===== src/rtl/pwm_pkg.sv =====
// Shared widths, mode encoding and packed-bus helper for the PWM counter bank.
package pwm_pkg;

  localparam int CW     = 16;
  localparam int NUM_CH = 4;

  typedef enum logic {
    MODE_CONT    = 1'b0,
    MODE_ONESHOT = 1'b1
  } mode_e;

  // Channel ch occupies bits [ch*CW +: CW] of every packed per-channel bus.
  function automatic logic [CW-1:0] ch_slice(input logic [NUM_CH*CW-1:0] bus,
                                             input int unsigned ch);
    return bus[ch*CW +: CW];
  endfunction

endpackage


===== src/rtl/pwm_chan_cnt.sv =====
// One channel: period counter, shadowed period, run bit and sticky irq flag.
module pwm_chan_cnt
  import pwm_pkg::*;
(
  input  logic          chosen_clk,
  input  logic          rst,
  input  logic          counter_en,
  input  logic          tick,
  input  logic          start,
  input  logic          clr,
  input  logic          mode_oneshot,
  input  logic          irq_clr,
  input  logic [CW-1:0] period_reg,
  output logic [CW-1:0] counter,
  output logic [CW-1:0] period_act,
  output logic          wrap,
  output logic          irq,
  output logic          irq_next
);

  logic run;
  logic active;
  logic at_end;
  logic hit;

  // A start pulse makes the channel count in the same cycle the enable rises.
  always_comb begin
    active   = run | start;
    at_end   = (period_act != '0) && (counter >= period_act - CW'(1));
    hit      = ~clr & active & counter_en & tick & at_end;
    irq_next = hit | (irq & ~irq_clr);
  end

  always_ff @(posedge chosen_clk) begin
    if (rst) begin
      counter    <= '0;
      period_act <= '0;
      wrap       <= 1'b0;
      run        <= 1'b0;
      irq        <= 1'b0;
    end else begin
      irq  <= irq_next;
      wrap <= 1'b0;
      if (clr) begin
        counter    <= '0;
        period_act <= period_reg;
        run        <= 1'b1;
      end else begin
        if (start)
          run <= 1'b1;
        if (!active) begin
          counter    <= '0;
          period_act <= period_reg;
        end else if (!counter_en) begin
          counter    <= counter;
        end else if (period_act == '0) begin
          counter    <= '0;
          period_act <= period_reg;
        end else if (tick) begin
          // The >= compare also recovers a count stranded above a shrunken period.
          if (at_end) begin
            counter    <= '0;
            wrap       <= 1'b1;
            period_act <= period_reg;
            if (mode_e'(mode_oneshot) == MODE_ONESHOT)
              run <= 1'b0;
          end else begin
            counter <= counter + CW'(1);
          end
        end
      end
    end
  end

endmodule


===== src/rtl/pwm_counter_bank.sv =====
// Shared prescaler, enable edge detect and irq summary around NUM_CH channel counters.
module pwm_counter_bank #(
  parameter int NUM_CH = pwm_pkg::NUM_CH,
  parameter int CW     = pwm_pkg::CW
) (
  input  logic                 chosen_clk,
  input  logic                 rst,
  input  logic                 counter_en,
  input  logic                 mode_oneshot,
  input  logic                 counter_clr,
  input  logic [CW-1:0]        div_reg,
  input  logic [NUM_CH*CW-1:0] period_reg,
  input  logic [NUM_CH-1:0]    irq_clr,
  output logic [NUM_CH*CW-1:0] counter,
  output logic [NUM_CH*CW-1:0] period_act,
  output logic [NUM_CH-1:0]    wrap,
  output logic [NUM_CH-1:0]    irq,
  output logic                 irq_any
);

  logic [CW-1:0]     pc;
  logic              en_q;
  logic              tick;
  logic              start;
  logic [NUM_CH-1:0] irq_next;

  // >= rather than == so a divisor lowered below the current count ticks at once.
  assign tick  = counter_en & ((div_reg <= CW'(1)) | (pc >= div_reg - CW'(1)));
  assign start = counter_en & ~en_q;

  always_ff @(posedge chosen_clk) begin
    if (rst) begin
      pc      <= '0;
      en_q    <= 1'b0;
      irq_any <= 1'b0;
    end else begin
      en_q    <= counter_en;
      irq_any <= |irq_next;
      if (counter_clr || tick)
        pc <= '0;
      else if (counter_en)
        pc <= pc + CW'(1);
    end
  end

  for (genvar i = 0; i < NUM_CH; i++) begin : g_ch
    pwm_chan_cnt u_chan (
      .chosen_clk   (chosen_clk),
      .rst          (rst),
      .counter_en   (counter_en),
      .tick         (tick),
      .start        (start),
      .clr          (counter_clr),
      .mode_oneshot (mode_oneshot),
      .irq_clr      (irq_clr[i]),
      .period_reg   (period_reg[i*CW +: CW]),
      .counter      (counter[i*CW +: CW]),
      .period_act   (period_act[i*CW +: CW]),
      .wrap         (wrap[i]),
      .irq          (irq[i]),
      .irq_next     (irq_next[i])
    );
  end

endmodule

===== config.mk =====
export PLATFORM = ihp-sg13g2
export DESIGN_NAME = pwm_counter_bank
export DESIGN_NICKNAME = d
export VERILOG_FILES = /design/src/rtl/pwm_pkg.sv /design/src/rtl/pwm_chan_cnt.sv /design/src/rtl/pwm_counter_bank.sv
export SDC_FILE = /design/constraint.sdc
export NUM_CORES = 1
export LEC_CHECK = 0
export BUFFER_PORTS_ARGS = -buffer_cell sg13g2_buf_2
export CAP_MARGIN = 20
export CELL_PAD_IN_SITES_DETAIL_PLACEMENT = 1
export CELL_PAD_IN_SITES_GLOBAL_PLACEMENT = 1
export CORE_ASPECT_RATIO = 0.5
export CORE_MARGIN = 17
export CORE_UTILIZATION = 45
export DETAILED_ROUTE_END_ITERATION = 16
export PLACE_DENSITY_LB_ADDON = 0.05
export SETUP_SLACK_MARGIN = 0.05
export SLEW_MARGIN = 20
export SYNTH_ARGS = -nofsm -noshare
export SYNTH_HDL_FRONTEND = slang
export SYNTH_SLANG_ARGS = --single-unit

===== constraint.sdc =====
create_clock -name chosen_clk -period 2.7 [get_ports chosen_clk]
set_input_delay 0.135 -clock chosen_clk [delete_from_list [all_inputs] [get_ports chosen_clk]]
set_output_delay 0.135 -clock chosen_clk [all_outputs]
set_load 0.005 [all_outputs]

===== ihp-sg13g2_excerpts/config.mk =====
# Some lines of ihp-sg13g2/config.mk
# The design's config.mk overrides what is set with ?=.
export DONT_USE_CELLS += \
sg13g2_lgcp_1 \
sg13g2_sighold \
sg13g2_slgcp_1 \
sg13g2_dfrbp_2
export IO_PLACER_V ?= Metal2
export IO_PLACER_H ?= Metal3
export CORE_MARGIN ?= 17.5
export PLACE_DENSITY ?= 0.65
export MIN_ROUTING_LAYER    ?= Metal2
export MAX_ROUTING_LAYER    ?= Metal5

===== ihp-sg13g2_excerpts/tech.lef =====
# Some lines of ihp-sg13g2/lef/sg13g2_tech.lef
LAYER Metal1
  TYPE ROUTING ;
  DIRECTION HORIZONTAL ;
  PITCH 0.42 ;
  WIDTH 0.16 ;
END Metal1
LAYER Metal2
  TYPE ROUTING ;
  DIRECTION VERTICAL ;
  PITCH 0.48 ;
  WIDTH 0.20 ;
END Metal2
LAYER Metal3
  TYPE ROUTING ;
  DIRECTION HORIZONTAL ;
  PITCH 0.42 ;
  WIDTH 0.20 ;
END Metal3
LAYER Metal4
  TYPE ROUTING ;
  DIRECTION VERTICAL ;
  PITCH 0.48 ;
  WIDTH 0.20 ;
END Metal4
LAYER Metal5
  TYPE ROUTING ;
  DIRECTION HORIZONTAL ;
  PITCH 0.42 ;
  WIDTH 0.20 ;
END Metal5
# Some lines of ihp-sg13g2/lef/sg13g2_stdcell.lef
SITE CoreSite
  CLASS CORE ;
  SIZE 0.48 BY 3.78 ;
END CoreSite

===== ihp-sg13g2_excerpts/setRC.tcl =====
# Some lines of ihp-sg13g2/setRC.tcl
# Resistance in kohm and capacitance in pF, per um of wire. Final timing uses extracted values instead.
set_layer_rc -layer Metal2 -resistance 2.53519E-03 -capacitance 1.69121E-04
set_layer_rc -layer Metal3 -resistance 1.54329E-03 -capacitance 1.82832E-04
set_layer_rc -layer Metal4 -resistance 6.31424E-04 -capacitance 1.66454E-04
set_layer_rc -layer Metal5 -resistance 6.84051E-04 -capacitance 8.57431E-05
set_wire_rc -signal -resistance 2.07259E-03 -capacitance 1.73072E-04
set_wire_rc -clock -resistance 2.48603E-03 -capacitance 1.44812E-04

===== ihp-sg13g2_excerpts/cells.lib =====
/* An excerpt, not the whole library; the values are those that the flow read. Cells: for some kinds
   of gate, the type with the most total area after synthesis (run 1). It also covers part of the
   worst setup path after synthesis (run 1). Delay tables are given for some arcs of that path, cut
   to the rows and columns near its slews and loads. Where several tables fit an arc's edges, the
   slowest sets its delay; tables that set no delay on this path are left out. Everything else is
   left out. */
/* ihp-sg13g2/lib/sg13g2_stdcell_typ_1p20V_25C.lib */
library (sg13g2_stdcell_typ_1p20V_25C) {
  delay_model : table_lookup;
  capacitive_load_unit (1,pf);
  leakage_power_unit : "1pW";
  time_unit : "1ns";
  voltage_unit : "1V";
  input_threshold_pct_fall : 50;
  input_threshold_pct_rise : 50;
  nom_temperature : 25;
  nom_voltage : 1.2;
  output_threshold_pct_fall : 50;
  output_threshold_pct_rise : 50;
  slew_lower_threshold_pct_fall : 20;
  slew_lower_threshold_pct_rise : 20;
  slew_upper_threshold_pct_fall : 80;
  slew_upper_threshold_pct_rise : 80;
  operating_conditions (sg13g2_stdcell_typ_1p20V_25C) {
    process : 1;
    temperature : 25;
    voltage : 1.2;
  }
  lu_table_template (TIMING_DELAY_7x7ds1) {
    variable_1 : input_net_transition;
    variable_2 : total_output_net_capacitance;
  }
  cell (sg13g2_a22oi_1) {
    area : 10.8486;
    pin (Y) {
      direction : "output";
      function : "!((A1*A2)+(B1*B2))";
      timing () {
        related_pin : "A1";
        timing_sense : negative_unate;
        timing_type : combinational;
        when : "(A2 * B1)";
        cell_fall (TIMING_DELAY_7x7ds1) {
          index_1 ("0.174, 0.3294, 0.6408");
          index_2 ("0.001, 0.0234");
          values ( \
            "0.0964667, 0.219119", \
            "0.125164, 0.278817", \
            "0.165257, 0.368365" \
          );
        }
      }
    }
    pin (A1) {
      direction : "input";
      capacitance : 0.00310361;
      rise_capacitance : 0.00308057;
      fall_capacitance : 0.00312665;
    }
    pin (A2) {
      direction : "input";
      capacitance : 0.00309569;
      rise_capacitance : 0.00314706;
      fall_capacitance : 0.00304433;
    }
    pin (B1) {
      direction : "input";
      capacitance : 0.00303787;
      rise_capacitance : 0.00317505;
      fall_capacitance : 0.0029007;
    }
    pin (B2) {
      direction : "input";
      capacitance : 0.00301539;
      rise_capacitance : 0.00307879;
      fall_capacitance : 0.002952;
    }
  }
  cell (sg13g2_buf_4) {
    area : 14.5152;
    pin (X) {
      direction : "output";
      function : "A";
      timing () {
        related_pin : "A";
        timing_sense : positive_unate;
        timing_type : combinational;
        cell_rise (TIMING_DELAY_7x7ds1) {
          index_1 ("0.0966, 0.174");
          index_2 ("0.001, 0.0936");
          values ( \
            "0.112562, 0.189354", \
            "0.142069, 0.221334" \
          );
        }
      }
    }
    pin (A) {
      direction : "input";
      capacitance : 0.00370215;
      rise_capacitance : 0.0038592;
      fall_capacitance : 0.00354511;
    }
  }
  cell (sg13g2_dfrbpq_1) {
    area : 48.9888;
    cell_leakage_power : 510.516;
    pin (Q) {
      direction : "output";
      function : "IQ";
    }
    pin (CLK) {
      direction : "input";
      capacitance : 0.00276968;
      rise_capacitance : 0.00296935;
      fall_capacitance : 0.00253673;
    }
    pin (D) {
      direction : "input";
      capacitance : 0.00141962;
      rise_capacitance : 0.00140953;
      fall_capacitance : 0.00142972;
    }
    pin (RESET_B) {
      direction : "input";
      capacitance : 0.00508666;
      rise_capacitance : 0.00509659;
      fall_capacitance : 0.00507838;
    }
    ff (IQ,IQN) {
      clear : "RESET_B'";
      clocked_on : "CLK";
      next_state : "D";
    }
  }
  cell (sg13g2_mux2_1) {
    area : 18.144;
    cell_leakage_power : 246.339;
    pin (X) {
      direction : "output";
      function : "(!S*A0)+(S*A1)";
    }
    pin (A0) {
      direction : "input";
      capacitance : 0.00278055;
      rise_capacitance : 0.00282301;
      fall_capacitance : 0.00273808;
    }
    pin (A1) {
      direction : "input";
      capacitance : 0.00288461;
      rise_capacitance : 0.0029269;
      fall_capacitance : 0.00284232;
    }
    pin (S) {
      direction : "input";
      capacitance : 0.00505031;
      rise_capacitance : 0.00509659;
      fall_capacitance : 0.00500403;
    }
  }
  cell (sg13g2_nand4_1) {
    area : 10.8864;
    pin (Y) {
      direction : "output";
      function : "!(A*B*C*D)";
      timing () {
        related_pin : "A";
        timing_sense : negative_unate;
        timing_type : combinational;
        cell_rise (TIMING_DELAY_7x7ds1) {
          index_1 ("0.0966, 0.174");
          index_2 ("0.001, 0.0234, 0.039");
          values ( \
            "0.0525253, 0.133998, 0.17854", \
            "0.0650716, 0.168484, 0.217994" \
          );
        }
      }
    }
    pin (A) {
      direction : "input";
      capacitance : 0.00287103;
      rise_capacitance : 0.00290247;
      fall_capacitance : 0.00283958;
    }
    pin (B) {
      direction : "input";
      capacitance : 0.00301034;
      rise_capacitance : 0.00310698;
      fall_capacitance : 0.00291369;
    }
    pin (C) {
      direction : "input";
      capacitance : 0.00302907;
      rise_capacitance : 0.00313842;
      fall_capacitance : 0.00291972;
    }
    pin (D) {
      direction : "input";
      capacitance : 0.00299934;
      rise_capacitance : 0.00312127;
      fall_capacitance : 0.00287742;
    }
  }
  cell (sg13g2_nor2_1) {
    area : 7.2576;
    cell_leakage_power : 82.9235;
    pin (Y) {
      direction : "output";
      function : "!(A+B)";
    }
    pin (A) {
      direction : "input";
      capacitance : 0.00304068;
      rise_capacitance : 0.00301218;
      fall_capacitance : 0.00306918;
    }
    pin (B) {
      direction : "input";
      capacitance : 0.00291906;
      rise_capacitance : 0.00299277;
      fall_capacitance : 0.00284534;
    }
  }
  cell (sg13g2_nor4_2) {
    area : 21.7728;
    pin (Y) {
      direction : "output";
      function : "!(A+B+C+D)";
      timing () {
        related_pin : "B";
        timing_sense : negative_unate;
        timing_type : combinational;
        cell_rise (TIMING_DELAY_7x7ds1) {
          index_1 ("0.0186, 0.0966");
          index_2 ("0.001, 0.0468");
          values ( \
            "0.106402, 0.381209", \
            "0.131772, 0.407908" \
          );
        }
      }
    }
    pin (A) {
      direction : "input";
      capacitance : 0.00575888;
      rise_capacitance : 0.00569235;
      fall_capacitance : 0.0058254;
    }
    pin (B) {
      direction : "input";
      capacitance : 0.00571716;
      rise_capacitance : 0.00569981;
      fall_capacitance : 0.0057345;
    }
    pin (C) {
      direction : "input";
      capacitance : 0.00567206;
      rise_capacitance : 0.00570015;
      fall_capacitance : 0.00564397;
    }
    pin (D) {
      direction : "input";
      capacitance : 0.00553397;
      rise_capacitance : 0.00571868;
      fall_capacitance : 0.00534926;
    }
  }
}

## Word level (Yosys, flattened, before mapping)

Cells that the tools add are included.

| word-level totals | value |
|---|---|
| bits in read-only memories | 0 |
| bits in writable memories | 0 |
| word-level logic and storage cells | 201 |
| bits in registers | 158 |
| input port bits | 89 |
| bits in latches | 0 |
| memories | 0 |
| output and inout port bits | 137 |

| operators by class | value |
|---|---|
| $lt $le $gt $ge | 6 |
| reductions and logical operators | 35 |
| divide/modulo/power cells | 0 |
| add/subtract/negate cells | 10 |
| shift operators | 0 |
| bitwise logic cells | 43 |
| muxes and demuxes | 72 |
| equal/unequal tests | 12 |
| $mul | 0 |

Operators by type and width:

| cell | count |
|---|---|
| 16-bit two-way mux | 36 |
| 16-bit by 1-bit adder with 16-bit output (second input constant) | 5 |
| 16-bit greater-or-equal comparator | 5 |
| 16-bit by 1-bit subtractor with 16-bit output (second input constant) | 5 |
| 16-bit logical NOT | 4 |
| 16-bit nonzero test | 4 |
| 1-bit two-way mux | 36 |
| 4-bit != test (second input constant) | 7 |
| 6-bit OR reduction | 4 |
| 1-bit AND | 22 |
| 16-bit by 1-bit less-or-equal comparator with 1-bit output (second input constant) | 1 |
| 3-bit != test (second input constant) | 4 |
| 1-bit NOT | 12 |
| 3-bit AND reduction | 4 |
| 3-bit OR reduction | 4 |
| 1-bit bitwise OR | 9 |
| 2-bit AND reduction | 4 |
| 2-bit nonzero test | 4 |
| 1-bit logical AND | 4 |
| 4-bit by 3-bit != test with 1-bit output (second input constant) | 1 |
| 4-bit OR reduction | 1 |
| 2-bit OR reduction | 1 |
| 1-bit logical OR | 1 |

## Longest topological paths before layout

Gate-level depths: netlist (run 1).

| logic depth | value |
|---|---|
| word-level depth | 10 |
| depth in mapped cells | 16 |
| depth with buffers taken out | 11 |

## By module

A second synthesis (run 1) with hierarchy kept.

| second synthesis, totals | value |
|---|---|
| cell total of the unflattened synthesis | 1993 |
| area, all modules | 25834.1 µm² |

Modules (own cells, without submodules):

| module | sequential area each (µm²) | area each (µm²) | cells each | instances |
|---|---|---|---|---|
| pwm_chan_cnt | 1714.6 | 5647.2 | 435 | 4 |
| pwm_counter_bank | 881.8 | 3245.3 | 253 | 1 |

## Least setup slack after synthesis (run 1)

No wires, ideal clock.

| timing | value |
|---|---|
| path kind | register -> register |
| from | register g_ch[0].u_chan.period_act[0] |
| to | register g_ch[0].u_chan.period_act[10] |
| data required time | 2.578 ns |
| cell stages (with the launch flop) | 16 |
| path buffers | 4 |
| setup slack | 0.498 ns |
| period minus slack after synthesis | 2.202 ns |
| arrival time | 2.080 ns |
| setup time | 0.122 ns |
| path through | dfrbpq_1 > buf_8 > or4_1 > buf_4 > nor4_2 > nand3_1 > nand4_1 > nand2_2 > and3_1 > a221oi_1 > a22oi_1 > and2_1 > a221oi_1 > buf_4 > buf_8 > mux2_1 |

| on the way | value |
|---|---|
| cells in the longest elaborated chain, start to end | 5 |
| elaborated cells between the ends (all ways) | 12 |
| those cells by class | add/sub: 1; order compare: 1; eq/ne: 2; mux: 4; reduce/logical: 4 |

Ends and longest elaborated chain:

| what | RTL line | text |
|---|---|---|
| start: declaration | pwm_chan_cnt.sv:15 | `output logic [CW-1:0] period_act,` |
| start signal: assignment | pwm_chan_cnt.sv:46 | `period_act <= period_reg;` |
| start signal: assignment | pwm_chan_cnt.sv:53 | `period_act <= period_reg;` |
| start signal: assignment | pwm_chan_cnt.sv:58 | `period_act <= period_reg;` |
| 16-bit by 1-bit subtractor with 16-bit output / 16-bit logical NOT (equally long branches) | pwm_chan_cnt.sv:29, pwm_chan_cnt.sv:56 |  |
| 16-bit greater-or-equal comparator / 16-bit two-way mux (equally long branches) | pwm_chan_cnt.sv:29, pwm_chan_cnt.sv:56 |  |
| 1-bit logical AND / 16-bit two-way mux (equally long branches) | pwm_chan_cnt.sv:29, pwm_chan_cnt.sv:54 |  |
| 4-bit != test (no source line) / 16-bit two-way mux (equally long branches) | - |  |
| 3-bit AND reduction (no source line) / 16-bit two-way mux (equally long branches) | - |  |

Parallel ways exist; a longest one is shown, timed or not. The select of a mux whose other input is x is not followed.
A chain may end at the register's enable or synchronous reset.

## Worst setup path after layout (run 1)

| timing | value |
|---|---|
| from | register g_ch[3].u_chan.period_act[6] |
| to | register g_ch[3].u_chan.period_act[9] |

| on the way | value |
|---|---|
| cells in the longest elaborated chain, start to end | 5 |
| elaborated cells between the ends (all ways) | 12 |
| those cells by class | add/sub: 1; order compare: 1; eq/ne: 2; mux: 4; reduce/logical: 4 |

Ends and longest elaborated chain:

| what | RTL line |
|---|---|
| start: declaration | pwm_chan_cnt.sv:15 |
| start signal: assignment | pwm_chan_cnt.sv:46 |
| start signal: assignment | pwm_chan_cnt.sv:53 |
| start signal: assignment | pwm_chan_cnt.sv:58 |
| 16-bit by 1-bit subtractor with 16-bit output / 16-bit logical NOT (equally long branches) | pwm_chan_cnt.sv:29, pwm_chan_cnt.sv:56 |
| 16-bit greater-or-equal comparator / 16-bit two-way mux (equally long branches) | pwm_chan_cnt.sv:29, pwm_chan_cnt.sv:56 |
| 1-bit logical AND / 16-bit two-way mux (equally long branches) | pwm_chan_cnt.sv:29, pwm_chan_cnt.sv:54 |
| 4-bit != test (no source line) / 16-bit two-way mux (equally long branches) | - |
| 3-bit AND reduction (no source line) / 16-bit two-way mux (equally long branches) | - |

Parallel ways exist; a longest one is shown, timed or not. The select of a mux whose other input is x is not followed.

## Use of the excerpt's cells after synthesis (run 1)

Cells by type:

| cell type | count | area (µm²) |
|---|---|---|
| dfrbpq_1 | 158 | 7740.2 |
| nor2_1 | 173 | 1255.6 |
| mux2_1 | 60 | 1088.6 |
| nand4_1 | 31 | 337.5 |
| a22oi_1 | 28 | 303.8 |
| nor4_2 | 11 | 239.5 |
| buf_4 | 8 | 116.1 |
| types not in the excerpt (29) | 1047 | 10099.0 |
| all cells | 1516 | 21180.2 |

## Worst setup path after synthesis (run 1), arc by arc

No wires, ideal clock.

| launch | value |
|---|---|
| path kind | register -> register |
| launch clock arrival | 0.0000 ns |

Arc by arc:

| cell type | timing arc | edges | slew at the input (ns) | fanout | output load (pF) | arc delay (ns) | output arrival (ns) |
|---|---|---|---|---|---|---|---|
| dfrbpq_1 | CLK to Q | rise to fall | 0.0000 | 2 | 0.0134 | 0.1757 | 0.1757 |
| buf_8 | A to X | fall to fall | 0.0501 | 8 | 0.0241 | 0.0862 | 0.2619 |
| or4_1 | A to X | fall to fall | 0.0256 | 1 | 0.0036 | 0.1986 | 0.4605 |
| buf_4 | A to X | fall to fall | 0.0438 | 9 | 0.0301 | 0.0948 | 0.5553 |
| nor4_2 | B to Y | fall to rise | 0.0383 | 3 | 0.0114 | 0.1750 | 0.7303 |
| nand3_1 | C to Y | rise to fall | 0.1590 | 4 | 0.0115 | 0.1661 | 0.8964 |
| nand4_1 | A to Y | fall to rise | 0.1255 | 2 | 0.0090 | 0.0894 | 0.9858 |
| nand2_2 | B to Y | rise to fall | 0.0715 | 2 | 0.0048 | 0.0586 | 1.0444 |
| and3_1 | A to X | fall to fall | 0.0328 | 1 | 0.0030 | 0.0717 | 1.1161 |
| a221oi_1 | B2 to Y | fall to rise | 0.0234 | 3 | 0.0092 | 0.1822 | 1.2984 |
| a22oi_1 | A1 to Y | rise to fall | 0.1831 | 3 | 0.0085 | 0.1396 | 1.4380 |
| and2_1 | B to X | fall to fall | 0.1010 | 3 | 0.0083 | 0.1175 | 1.5555 |
| a221oi_1 | B1 to Y | fall to rise | 0.0383 | 1 | 0.0039 | 0.1279 | 1.6834 |
| buf_4 | A to X | rise to rise | 0.1182 | 7 | 0.0393 | 0.1528 | 1.8362 |
| buf_8 | A to X | rise to rise | 0.0587 | 10 | 0.0510 | 0.0950 | 1.9312 |
| mux2_1 | S to X | rise to fall | 0.0401 | 1 | 0.0014 | 0.1491 | 2.0803 |

| end of the path | value |
|---|---|
| arrival time | 2.0803 ns |
| data required time | 2.5782 ns |
| setup slack | 0.4979 ns |

==> impl_metrics.csv, run 1 <==
group,metric,value,unit
outcome,outcome,"finished with violations",
outcome,violations,"fanout limit",
floorplanning,die_h,187,um
cts,ctsHtreeMaxLevel,5,
finish,final_util,57.2,%
floorplanning,rows,40,
global_route,grt_pass1_vias,11966,
cts,clk_pin_slew,0.02,ns
pwr,p_per_area,292,nW/um^2
pwr,irDropWorstVdd,0.00737,V
floorplanning,tap_cells,0,
synthesis,synth_mux_area_share,5.14,%
timing,whs,0.0225,ns
timing,finalSetupTns,0,ns
detailed_routing,dr.pass1.iters,6,
detailed_routing,wirelength,52100,um
global_route,grt_pass1_wl,81800,um
detailed_routing,viasPerCell,5.88,
cts,cts_tree,"done",
timing,drv_fanout,1,
timing,slew-limit-headroom,77.7,%
cts,cts.path.max_buffers,3,
synthesis,yosys_warnings,1,
timing,timing.final.crit_share,92.5,%
placed_design,port_buffers,225,
detailed_routing,drc_errors,0,
setup_path,path_class,"reg -> reg",
pwr,power_switching,1.45,mW
cts,cts_buffers,49,
global_route,grt_use_total,10.5,%
timing,tightest_slew,0.560,ns
synthesis,avgSynthCellArea,14.0,um^2
min_path,hold_path_depth,3,
pwr,seqPwrFrac,43.2,%
setup_path,worstPathMaxFanout,7,
synthesis,ys_seq_area_share,36.5,%
synthesis,synth-xor-area-share,6.72,%
placed_design,placed_cells,1851,
timing,fin_skew,0.0103,ns
synthesis,synth_seq_cells,158,
finish,antennaDiodeCount,0,
floorplanning,die_area,63900,um^2
timing,post-route-min-period,2.50,ns
job,cap_violations,0,
min_path,hold_class,"in -> reg",
floorplanning,die_w,341,um
finish,final_nets,2021,
placed_design,routabilityCongestion,0.529,
synthesis,synth_compound_area_share,12.2,%
detailed_routing,dr_total_vias,11354,
global_route,antenna_found_initial,0,
setup_path,endpoint_kind,"flip-flop",
timing,setup_viol,0,
finish,drive_gt1_share,16.9,%
setup_path,crit_arrival,2.67,ns
global_route,grt_overflow,0,
placed_design,postPlaceCellArea,23900,um^2
pwr,p_leak,1190,nW
timing,finalHoldViolations,0,
setup_path,ff2ff_setup_slack,0.20,ns
floorplanning,initial_core_util,45.7,%
pwr,pwr-share-comb,10.4,%
synthesis,synthSimpleGateAreaFrac,31.0,%
setup_path,crit_path_start_kind,"flip-flop",
finish,stdcell_count,1932,
timing,maxSlewViolCount,0,
synthesis,synth_comb_area_leader,"simple AND/OR/NAND/NOR gates",
detailed_routing,drtIter0Drc,654,
setup_path,worstPathRequired,2.87,ns
pwr,p_int,6.27,mW
timing,rsz0062_at_grt,"yes",
pwr,p_sw_share,18.8,%
cts,root_buffer,"buf_16",
floorplanning,core,46300,um^2
placed_design,dp_hpwl,41600,um
global_route,grt_max_degree,17,
synthesis,synth_top_cell_by_area,"dfrbpq_1",
synthesis,synth_ff_type,"dfrbpq_1",
timing,max_freq,401,MHz
synthesis,syn_inst,1516,
setup_path,reg2regPathDepth,15,
synthesis,yosys.area.top_type_share,36.5,%
finish,fin_area,26500,um^2
cts,clock_sinks,158,
pwr,pwr-share-clk,46.5,%
detailed_routing,ant_nets,0,
synthesis,ys_types,36,
detailed_routing,wl_per_cell,27.0,um
synthesis,syn_area,21200,um^2
cts,clock_latency,0.30,ns
floorplanning,ios,226,
finish,synthToLayoutAreaGrowth,25.0,%
synthesis,yosys-top-cells-area,"dfrbpq_1 (37%), nor2_1 (5.9%), nor2b_1 (5.7%), mux2_1 (5.1%), xnor2_1 (4.7%)",
[registers in the layout (all words and copies together), names as in the netlist]
name and cells:
pc 16, g_ch.u_chan.period_act 64, g_ch.u_chan.irq 4, g_ch.u_chan.wrap 4
en_q 1, irq_any 1, g_ch.u_chan.run 4, g_ch.u_chan.counter 64
[area by class of cell]
type / count / area (um^2)
Clock buffer: 49 / 2220
Tie cell: 158 / 1150
Timing Repair Buffer: 365 / 3230
Fill cell: 3266 / 19800
Clock inverter: 2 / 10.9
Inverter: 75 / 408
Sequential cell: 158 / 7750
Multi-Input combinational cell: 1125 / 11700
[metal layers]
| layer | GRT usage [%] | vias up | wire, um |
|---|---|---|---|
| Metal4 | 0 | 0 | 932 |
| Metal3 | 15.7 | 195 | 21300 |
| Metal1 | - | 5945 | - |
| Metal2 | 27.5 | 5214 | 29900 |
| Metal5 | 0 | - | 0 |
[cell usage after synthesis (all sizes together), types with 11 or more instances]
cell type and count:
a21o 15, a21oi 74, a221oi 31, a22oi 28, and2 27, and3 12
buf 157, dfrbpq 158, inv 75, mux2 60, nand2 79, nand2b 46
nand3 50, nand3b 11, nand4 31, nor2 173, nor2b 135, nor3 50
nor4 45, o21ai 105, or2 22, or4 15, xnor2 68, xor2 30
[cell families (layout without fill, tap and decap cells)]
kind of cell | after synthesis | count (layout)
xor gates and xnor gates | 98 | 98
DFF | 158 | 158
and+or+nand+nor | 714 | 714
muxes | 60 | 60
buffers and inverters | 232 | 491
other | 1 | 158
AOI/OAI and AO/OA | 253 | 253
[power groups by stage]
stage	logic, mW	clock network, mW	registers (mW)
after floorplan	0.567	0	3.32
after global placement	0.734	0	3.35
after detailed placement	0.762	0	3.35
after CTS	0.772	3.63	3.33
after global routing	0.883	3.74	3.34
final	0.800	3.59	3.33
[metrics by stage]
step / total power [mW] / setup slack [ns]
2_1_floorplan: 3.88 / 0.498
3_3_place_gp: 4.08 / 0.0902
3_5_place_dp: 4.12 / -0.0602
4_1_cts: 7.73 / 0.0862
5_1_grt: 7.97 / 0.00675
6_report: 7.72 / 0.203
[final timing paths]
path / startpoint / end
max: g_ch[3].u_chan.period_act[6] / g_ch[3].u_chan.period_act[9]
min: period_reg[60] / g_ch[3].u_chan.period_act[12]
max reg2reg: g_ch[3].u_chan.period_act[6] / g_ch[3].u_chan.period_act[9]
min reg2reg: g_ch[1].u_chan.counter[15] / g_ch[1].u_chan.counter[15]
[cells in the final DEF (no fill, tap or decap), types with 4 or more instances in the layout]
| cell | count |
|---|---|
| buf_16 | 49 |
| nor4_2 | 13 |
| mux2_1 | 60 |
| or3_1 | 9 |
| a21oi_2 | 4 |
| xnor2_1 | 68 |
| and3_1 | 12 |
| buf_4 | 4 |
| or4_1 | 15 |
| a221oi_1 | 31 |
| inv_1 | 77 |
| nand3_1 | 50 |
| a22oi_1 | 28 |
| dlygate4sd3_1 | 4 |
| or2_1 | 22 |
| nor2_1 | 173 |
| dfrbpq_1 | 155 |
| nand3b_1 | 11 |
| nor3_2 | 6 |
| and2_1 | 27 |
| nand4_1 | 31 |
| buf_1 | 115 |
| and4_1 | 9 |
| tiehi | 158 |
| buf_8 | 5 |
| a21o_1 | 14 |
| nand2_1 | 76 |
| nor2b_1 | 134 |
| buf_2 | 237 |
| nor4_1 | 32 |
| a21oi_1 | 70 |
| o21ai_1 | 105 |
| nand2b_1 | 46 |
| nor3_1 | 44 |
| xor2_1 | 30 |
[worst max-delay path: stages (launching register included)]
cell	delay [ns]
dfrbpq_1	0.24
nor4_2	0.19
nand4_1	0.14
buf_2	0.12
nor4_2	0.18
xor2_1	0.11
a221oi_1	0.24
nand3_1	0.13
o21ai_1	0.21
a21oi_2	0.11
o21ai_1	0.19
buf_8	0.14
buf_2	0.12
buf_1	0.11
or2_1	0.09
a21oi_1	0.06
[what timing repair did]
item | CTS | global route
setup endpoints to repair | 6 | 71
hold buffers | 4 | 0
endpoints found under the hold margin | 4 | 0
setup buffers | 0 | 26
pin swaps | 0 | 19
gates resized for setup | 1 | 13
Note: power is estimated with default switching activity, not from simulation.
==> inputs of run 2 (changes only) <==
--- a/config.mk
+++ b/config.mk
@@ -11,7 +11,7 @@
 export CELL_PAD_IN_SITES_GLOBAL_PLACEMENT = 1
 export CORE_ASPECT_RATIO = 0.5
 export CORE_MARGIN = 17
-export CORE_UTILIZATION = 45
+export CORE_UTILIZATION = 40
 export DETAILED_ROUTE_END_ITERATION = 16
 export PLACE_DENSITY_LB_ADDON = 0.05
 export SETUP_SLACK_MARGIN = 0.05
==> constraint.sdc (replaced) <==
create_clock -name chosen_clk -period 2.2 [get_ports chosen_clk]
set_input_delay 0.11 -clock chosen_clk [delete_from_list [all_inputs] [get_ports chosen_clk]]
set_output_delay 0.11 -clock chosen_clk [all_outputs]
set_load 0.005 [all_outputs]
==> impl_metrics.csv, run 2 (synthesis gave the netlist of run 1 again) <==
group,metric,value,unit
outcome,outcome,"finished with violations",
outcome,violations,"fanout limit, setup timing",
timing,fin_skew,0.00952,ns
floorplanning,initial_core_util,41.1,%
global_route,grt_overflow,0,
finish,final_nets,2214,
cts,cts_tree,"done",
pwr,irDropWorstVdd,0.0274,V
min_path,hold_class,"in -> reg",
placed_design,pre_cts_slack,-0.234,ns
global_route,grt_pass1_vias,12526,
timing,max_freq,430,MHz
timing,tightest_slew,0.288,ns
timing,post-route-min-period,2.33,ns
pwr,p_per_area,333,nW/um^2
detailed_routing,viasPerCell,5.64,
pwr,p_leak,1370,nW
cts,cts_buffers,49,
cts,cts.path.max_buffers,3,
setup_path,crit_top_cell,"a221oi_1",
finish,drive_gt1_share,24.1,%
setup_path,worstPathMaxFanout,7,
floorplanning,core,51600,um^2
floorplanning,ios,226,
detailed_routing,wirelength,57700,um
placed_design,placed_cells,2003,
placed_design,dp_hpwl,45400,um
timing,finalHoldViolations,0,
cts,clock_sinks,158,
setup_path,path_cells,"buf_2 > mux2_1 > a21o_1 > a221oi_1 > o21ai_1 > nor4_2 > nor4_2 > a221oi_1 > a22oi_1 > and2_1 > a221oi_1 > buf_4 > buf_8 > mux2_1",
setup_path,cpPeakStageDelay,0.23,ns
pwr,p_int,7.89,mW
setup_path,worstPathRequired,2.37,ns
pwr,pwr-share-comb,13.0,%
setup_path,crit_arrival,2.50,ns
placed_design,routabilityCongestion,0.503,
global_route,antenna_found_initial,0,
detailed_routing,drc_errors,0,
pwr,p_sw_share,19.5,%
finish,final_util,57.0,%
floorplanning,die_area,70700,um^2
cts,root_buffer,"buf_16",
finish,stdcell_count,2125,
cts,ctsHtreeMaxLevel,5,
placed_design,postPlaceCellArea,25400,um^2
cts,clock_latency,0.30,ns
finish,antennaDiodeCount,0,
timing,drv_fanout,1,
pwr,power_switching,1.91,mW
finish,final_cell_mix,"buf_2 (284), buf_1 (217), tiehi (158), dfrbpq_1 (143), nor2_1 (136)",
timing,slew-limit-headroom,88.5,%
global_route,grt_use_total,10.5,%
timing,maxSlewViolCount,0,
placed_design,port_buffers,225,
detailed_routing,drtIter0Drc,611,
timing,setup_slack,-0.127,ns
setup_path,cpLargestDelayFamily,"compound AO/OA/AOI/OAI gates",
detailed_routing,wl_per_cell,27.2,um
global_route,grt_pass1_wl,88700,um
timing,rsz0062_at_grt,"yes",
setup_path,path_class,"reg -> reg",
pwr,seqPwrFrac,41.6,%
setup_path,endpoint_kind,"flip-flop",
timing,timing.final.crit_share,106,%
finish,synthToLayoutAreaGrowth,38.8,%
finish,top_regs,"g_ch.u_chan.counter x64, g_ch.u_chan.period_act x64, pc x16",
timing,setup_viol,77,
pwr,pwr-share-clk,45.4,%
cts,clk_pin_slew,0.02,ns
detailed_routing,ant_nets,0,
floorplanning,rows,42,
detailed_routing,dr_total_vias,11981,
floorplanning,die_h,197,um
job,cap_violations,0,
finish,final_common_cell,"buf_2",
detailed_routing,dr.pass1.iters,4,
global_route,grt_max_degree,17,
finish,fin_area,29400,um^2
timing,whs,0.0626,ns
floorplanning,die_w,359,um
setup_path,critPathSlowestCell,"a221oi_1",
setup_path,path_buf_inv,3,
floorplanning,tap_cells,0,
setup_path,crit_path_start_kind,"flip-flop",
-- run 2: timing repair --
action                                  in CTS  in global routing
endpoints found under the hold margin        8                  0
gates resized for setup                    110                 80
hold buffers                                 8                  0
setup buffers                               37                 30
cloned                                       0                  0
pin swaps                                   68                 66
endpoints found under the setup margin     140                153
-- run 2: layout make-up --
| type | instances | area, um^2 |
|---|---|---|
| clock buffers | 49 | 2220 |
| clock inverters | 2 | 10.9 |
| fillers | 3587 | 22200 |
| inverters | 75 | 408 |
| multi-input cells | 1125 | 12200 |
| flip-flops and latches | 158 | 7770 |
| tie cells | 158 | 1150 |
| repair buffers | 558 | 5680 |
-- run 2: layer usage --
layer	routed length, um	global-route usage, %	share of wire, %	vias to the layer above
Metal1	-	-	-	6347
Metal4	1050	0.126	1.8	0
Metal5	0	0	0	-
Metal3	22900	15.4	40	187
Metal2	33800	27.6	59	5447
-- run 2: through the flow --
| step | total power [mW] | TNS [ns] |
|---|---|---|
| finish | 9.80 | -4.15 |
| CTS | 9.79 | -4.18 |
| detailed placement | 5.18 | -17.37 |
| global route | 10.1 | -22.83 |
| floorplan | 4.77 | 0 |
| global placement | 5.14 | -6.30 |
-- run 2: final timing paths --
check | start | end | slack [ns] | depth (start not counted)
hold / removal | irq_clr[3] | g_ch[3].u_chan.irq | 0.06 | 4
setup / recovery | g_ch[0].u_chan.period_act[0] | g_ch[0].u_chan.period_act[4] | -0.13 | 14
setup reg to reg | g_ch[0].u_chan.period_act[0] | g_ch[0].u_chan.period_act[4] | -0.13 | 14
hold reg to reg | g_ch[1].u_chan.counter[15] | g_ch[1].u_chan.counter[15] | 0.33 | 2
-- run 2: tightest hold or removal path: stages --
cell	delay, ns
buf_2	0.05
nor2b_1	0.05
nor2_1	0.07
nor2_1	0.03
-- run 2: power groups by stage --
| stage | Sequential [mW] | Combinational (mW) | Clock [mW] |
|---|---|---|---|
| 2_1_floorplan | 4.07 | 0.695 | 0 |
| 3_5_place_dp | 4.09 | 1.09 | 0 |
| 3_3_place_gp | 4.09 | 1.05 | 0 |
| 5_1_grt | 4.09 | 1.39 | 4.65 |
| 6_report | 4.08 | 1.28 | 4.45 |
| 4_1_cts | 4.07 | 1.21 | 4.50 |
==> inputs of run 3 (changes only) <==
--- a/config.mk
+++ b/config.mk
@@ -19,3 +19,4 @@
 export SYNTH_ARGS = -nofsm -noshare
 export SYNTH_HDL_FRONTEND = slang
 export SYNTH_SLANG_ARGS = --single-unit
+export TNS_END_PERCENT = 10
==> impl_metrics.csv, run 3 (synthesis gave the netlist of run 1 again) <==
group,metric,value,unit
global_route,antenna_found_initial,0,
detailed_routing,drc_errors,0,
setup_path,critPathSlowestCell,"a221oi_1",
setup_path,path_buf_inv,3,
finish,nFillCells,3611,
floorplanning,die_area,70700,um^2
timing,finalSetupTns,-3.19,ns
setup_path,path_class,"reg -> reg",
job,cap_violations,0,
floorplanning,core,51600,um^2
global_route,grt_overflow,0,
pwr,p_per_area,342,nW/um^2
timing,drv_fanout,1,
timing,timing.final.crit_share,105,%
outcome,violations,"fanout limit, setup timing",
finish,synthToLayoutAreaGrowth,34.1,%
cts,cts.path.max_buffers,3,
finish,fin_area,28400,um^2
floorplanning,die_w,359,um
detailed_routing,wl_per_cell,27.2,um
timing,post-route-min-period,2.30,ns
floorplanning,tap_cells,0,
setup_path,crit_path_start_kind,"flip-flop",
pwr,p_leak,1430,nW
detailed_routing,dr_total_vias,11738,
setup_path,path_cells,"buf_2 > mux2_1 > a21o_1 > a221oi_1 > o21ai_1 > nor4_1 > nor4_1 > a221oi_1 > a22oi_1 > and2_1 > a221oi_1 > buf_4 > buf_1 > mux2_1",
setup_path,cpLargestDelayFamily,"compound AO/OA/AOI/OAI gates",
cts,clock_latency,0.30,ns
cts,clk_pin_slew,0.02,ns
finish,final_util,55.0,%
timing,rsz0062_at_grt,"yes",
pwr,irDropWorstVdd,0.0134,V
timing,max_freq,435,MHz
floorplanning,initial_core_util,41.1,%
setup_path,cpPeakStageDelay,0.23,ns
detailed_routing,ant_nets,0,
timing,fin_skew,0.00898,ns
cts,ctsHtreeMaxLevel,5,
detailed_routing,drtIter0Drc,598,
pwr,power,9.71,mW
placed_design,postPlaceCellArea,25400,um^2
finish,drive_gt1_share,21.1,%
placed_design,pre_cts_slack,-0.234,ns
placed_design,routabilityCongestion,0.503,
detailed_routing,viasPerCell,5.64,
min_path,hold_class,"in -> reg",
floorplanning,rows,42,
finish,final_common_cell,"buf_2",
timing,tightest_slew,0.293,ns
setup_path,endpoint_kind,"flip-flop",
placed_design,dp_hpwl,45400,um
floorplanning,die_h,197,um
timing,setup_viol,63,
global_route,grt_pass1_wl,87300,um
floorplanning,ios,226,
setup_path,crit_top_cell,"a221oi_1",
timing,maxSlewViolCount,0,
cts,cts_buffers,49,
cts,cts_tree,"done",
outcome,outcome,"finished with violations",
detailed_routing,dr.pass1.iters,4,
cts,clock_sinks,158,
finish,top_regs,"g_ch.u_chan.counter x64, g_ch.u_chan.period_act x64, pc x16",
timing,finalHoldViolations,0,
finish,final_nets,2171,
detailed_routing,wirelength,56600,um
global_route,grt_max_degree,17,
setup_path,worstPathRequired,2.37,ns
setup_path,crit_arrival,2.47,ns
timing,slew-limit-headroom,88.3,%
finish,antennaDiodeCount,0,
global_route,grt_pass1_vias,12330,
cts,root_buffer,"buf_16",
global_route,grt_use_total,10.3,%
timing,setup_slack,-0.0991,ns
finish,final_cell_mix,"buf_2 (272), buf_1 (200), nor2_1 (163), tiehi (158), dfrbpq_1 (143)",
setup_path,worstPathMaxFanout,7,
placed_design,port_buffers,225,
## run 3: per-stage QoR
stage          hold WS [ns]  std cells
2_1_floorplan         0.220       1673
3_3_place_gp          0.291       2003
3_5_place_dp          0.293       2003
4_1_cts              0.0121       2074
5_1_grt              0.0324       2082
6_report             0.0660       2082
## run 3: power by group
| group | switching (mW) | internal [mW] |
|---|---|---|
| Sequential | 0.0635 | 4.01 |
| Combinational | 0.598 | 0.586 |
| Clock | 1.22 | 3.23 |
## run 3: layout make-up
cell class,count,area (um^2),area share [%]
sequential,158,7770,27.4
multi-input combinational,1125,11900,42.0
tie,158,1150,4.04
inverter,75,408,1.44
clock inverter,2,10.9,0.0383
timing repair buffer,515,4910,17.3
clock buffer,49,2220,7.83
## run 3: final timing paths
kind / start / slack [ns] / endpoint / cells past startpoint
max: g_ch[0].u_chan.period_act[0] / -0.1 / g_ch[0].u_chan.period_act[0] / 14
min reg2reg: g_ch[3].u_chan.counter[15] / 0.34 / g_ch[3].u_chan.counter[15] / 2
min: irq_clr[3] / 0.07 / g_ch[3].u_chan.irq / 4
max reg2reg: g_ch[0].u_chan.period_act[0] / -0.1 / g_ch[0].u_chan.period_act[0] / 14
## run 3: worst register-to-register path, stage by stage (launching register included)
cell      delay [ns]
dfrbpq_2        0.19
buf_2           0.09
mux2_1          0.12
a21o_1          0.11
a221oi_1        0.19
o21ai_1         0.14
nor4_1          0.18
nor4_1          0.09
a221oi_1        0.23
a22oi_1         0.14
and2_1          0.11
a221oi_1        0.14
buf_4           0.18
buf_1           0.11
mux2_1          0.17
## run 3: metal layers
metal	part of all wire, %	track usage (%)	wire length (um)
Metal2	58	27.2	33100
Metal3	40	15.2	22600
Metal4	1.6	0.108	879
Metal5	0	0	0
## run 3: timing repair
action                                  4_1_cts  5_1_grt
endpoints found under the setup margin      140      155
pin swaps                                    29       33
endpoints found under the hold margin         8        0
gates resized for setup                      43       57
setup buffers                                12        8
hold buffers                                  8        0
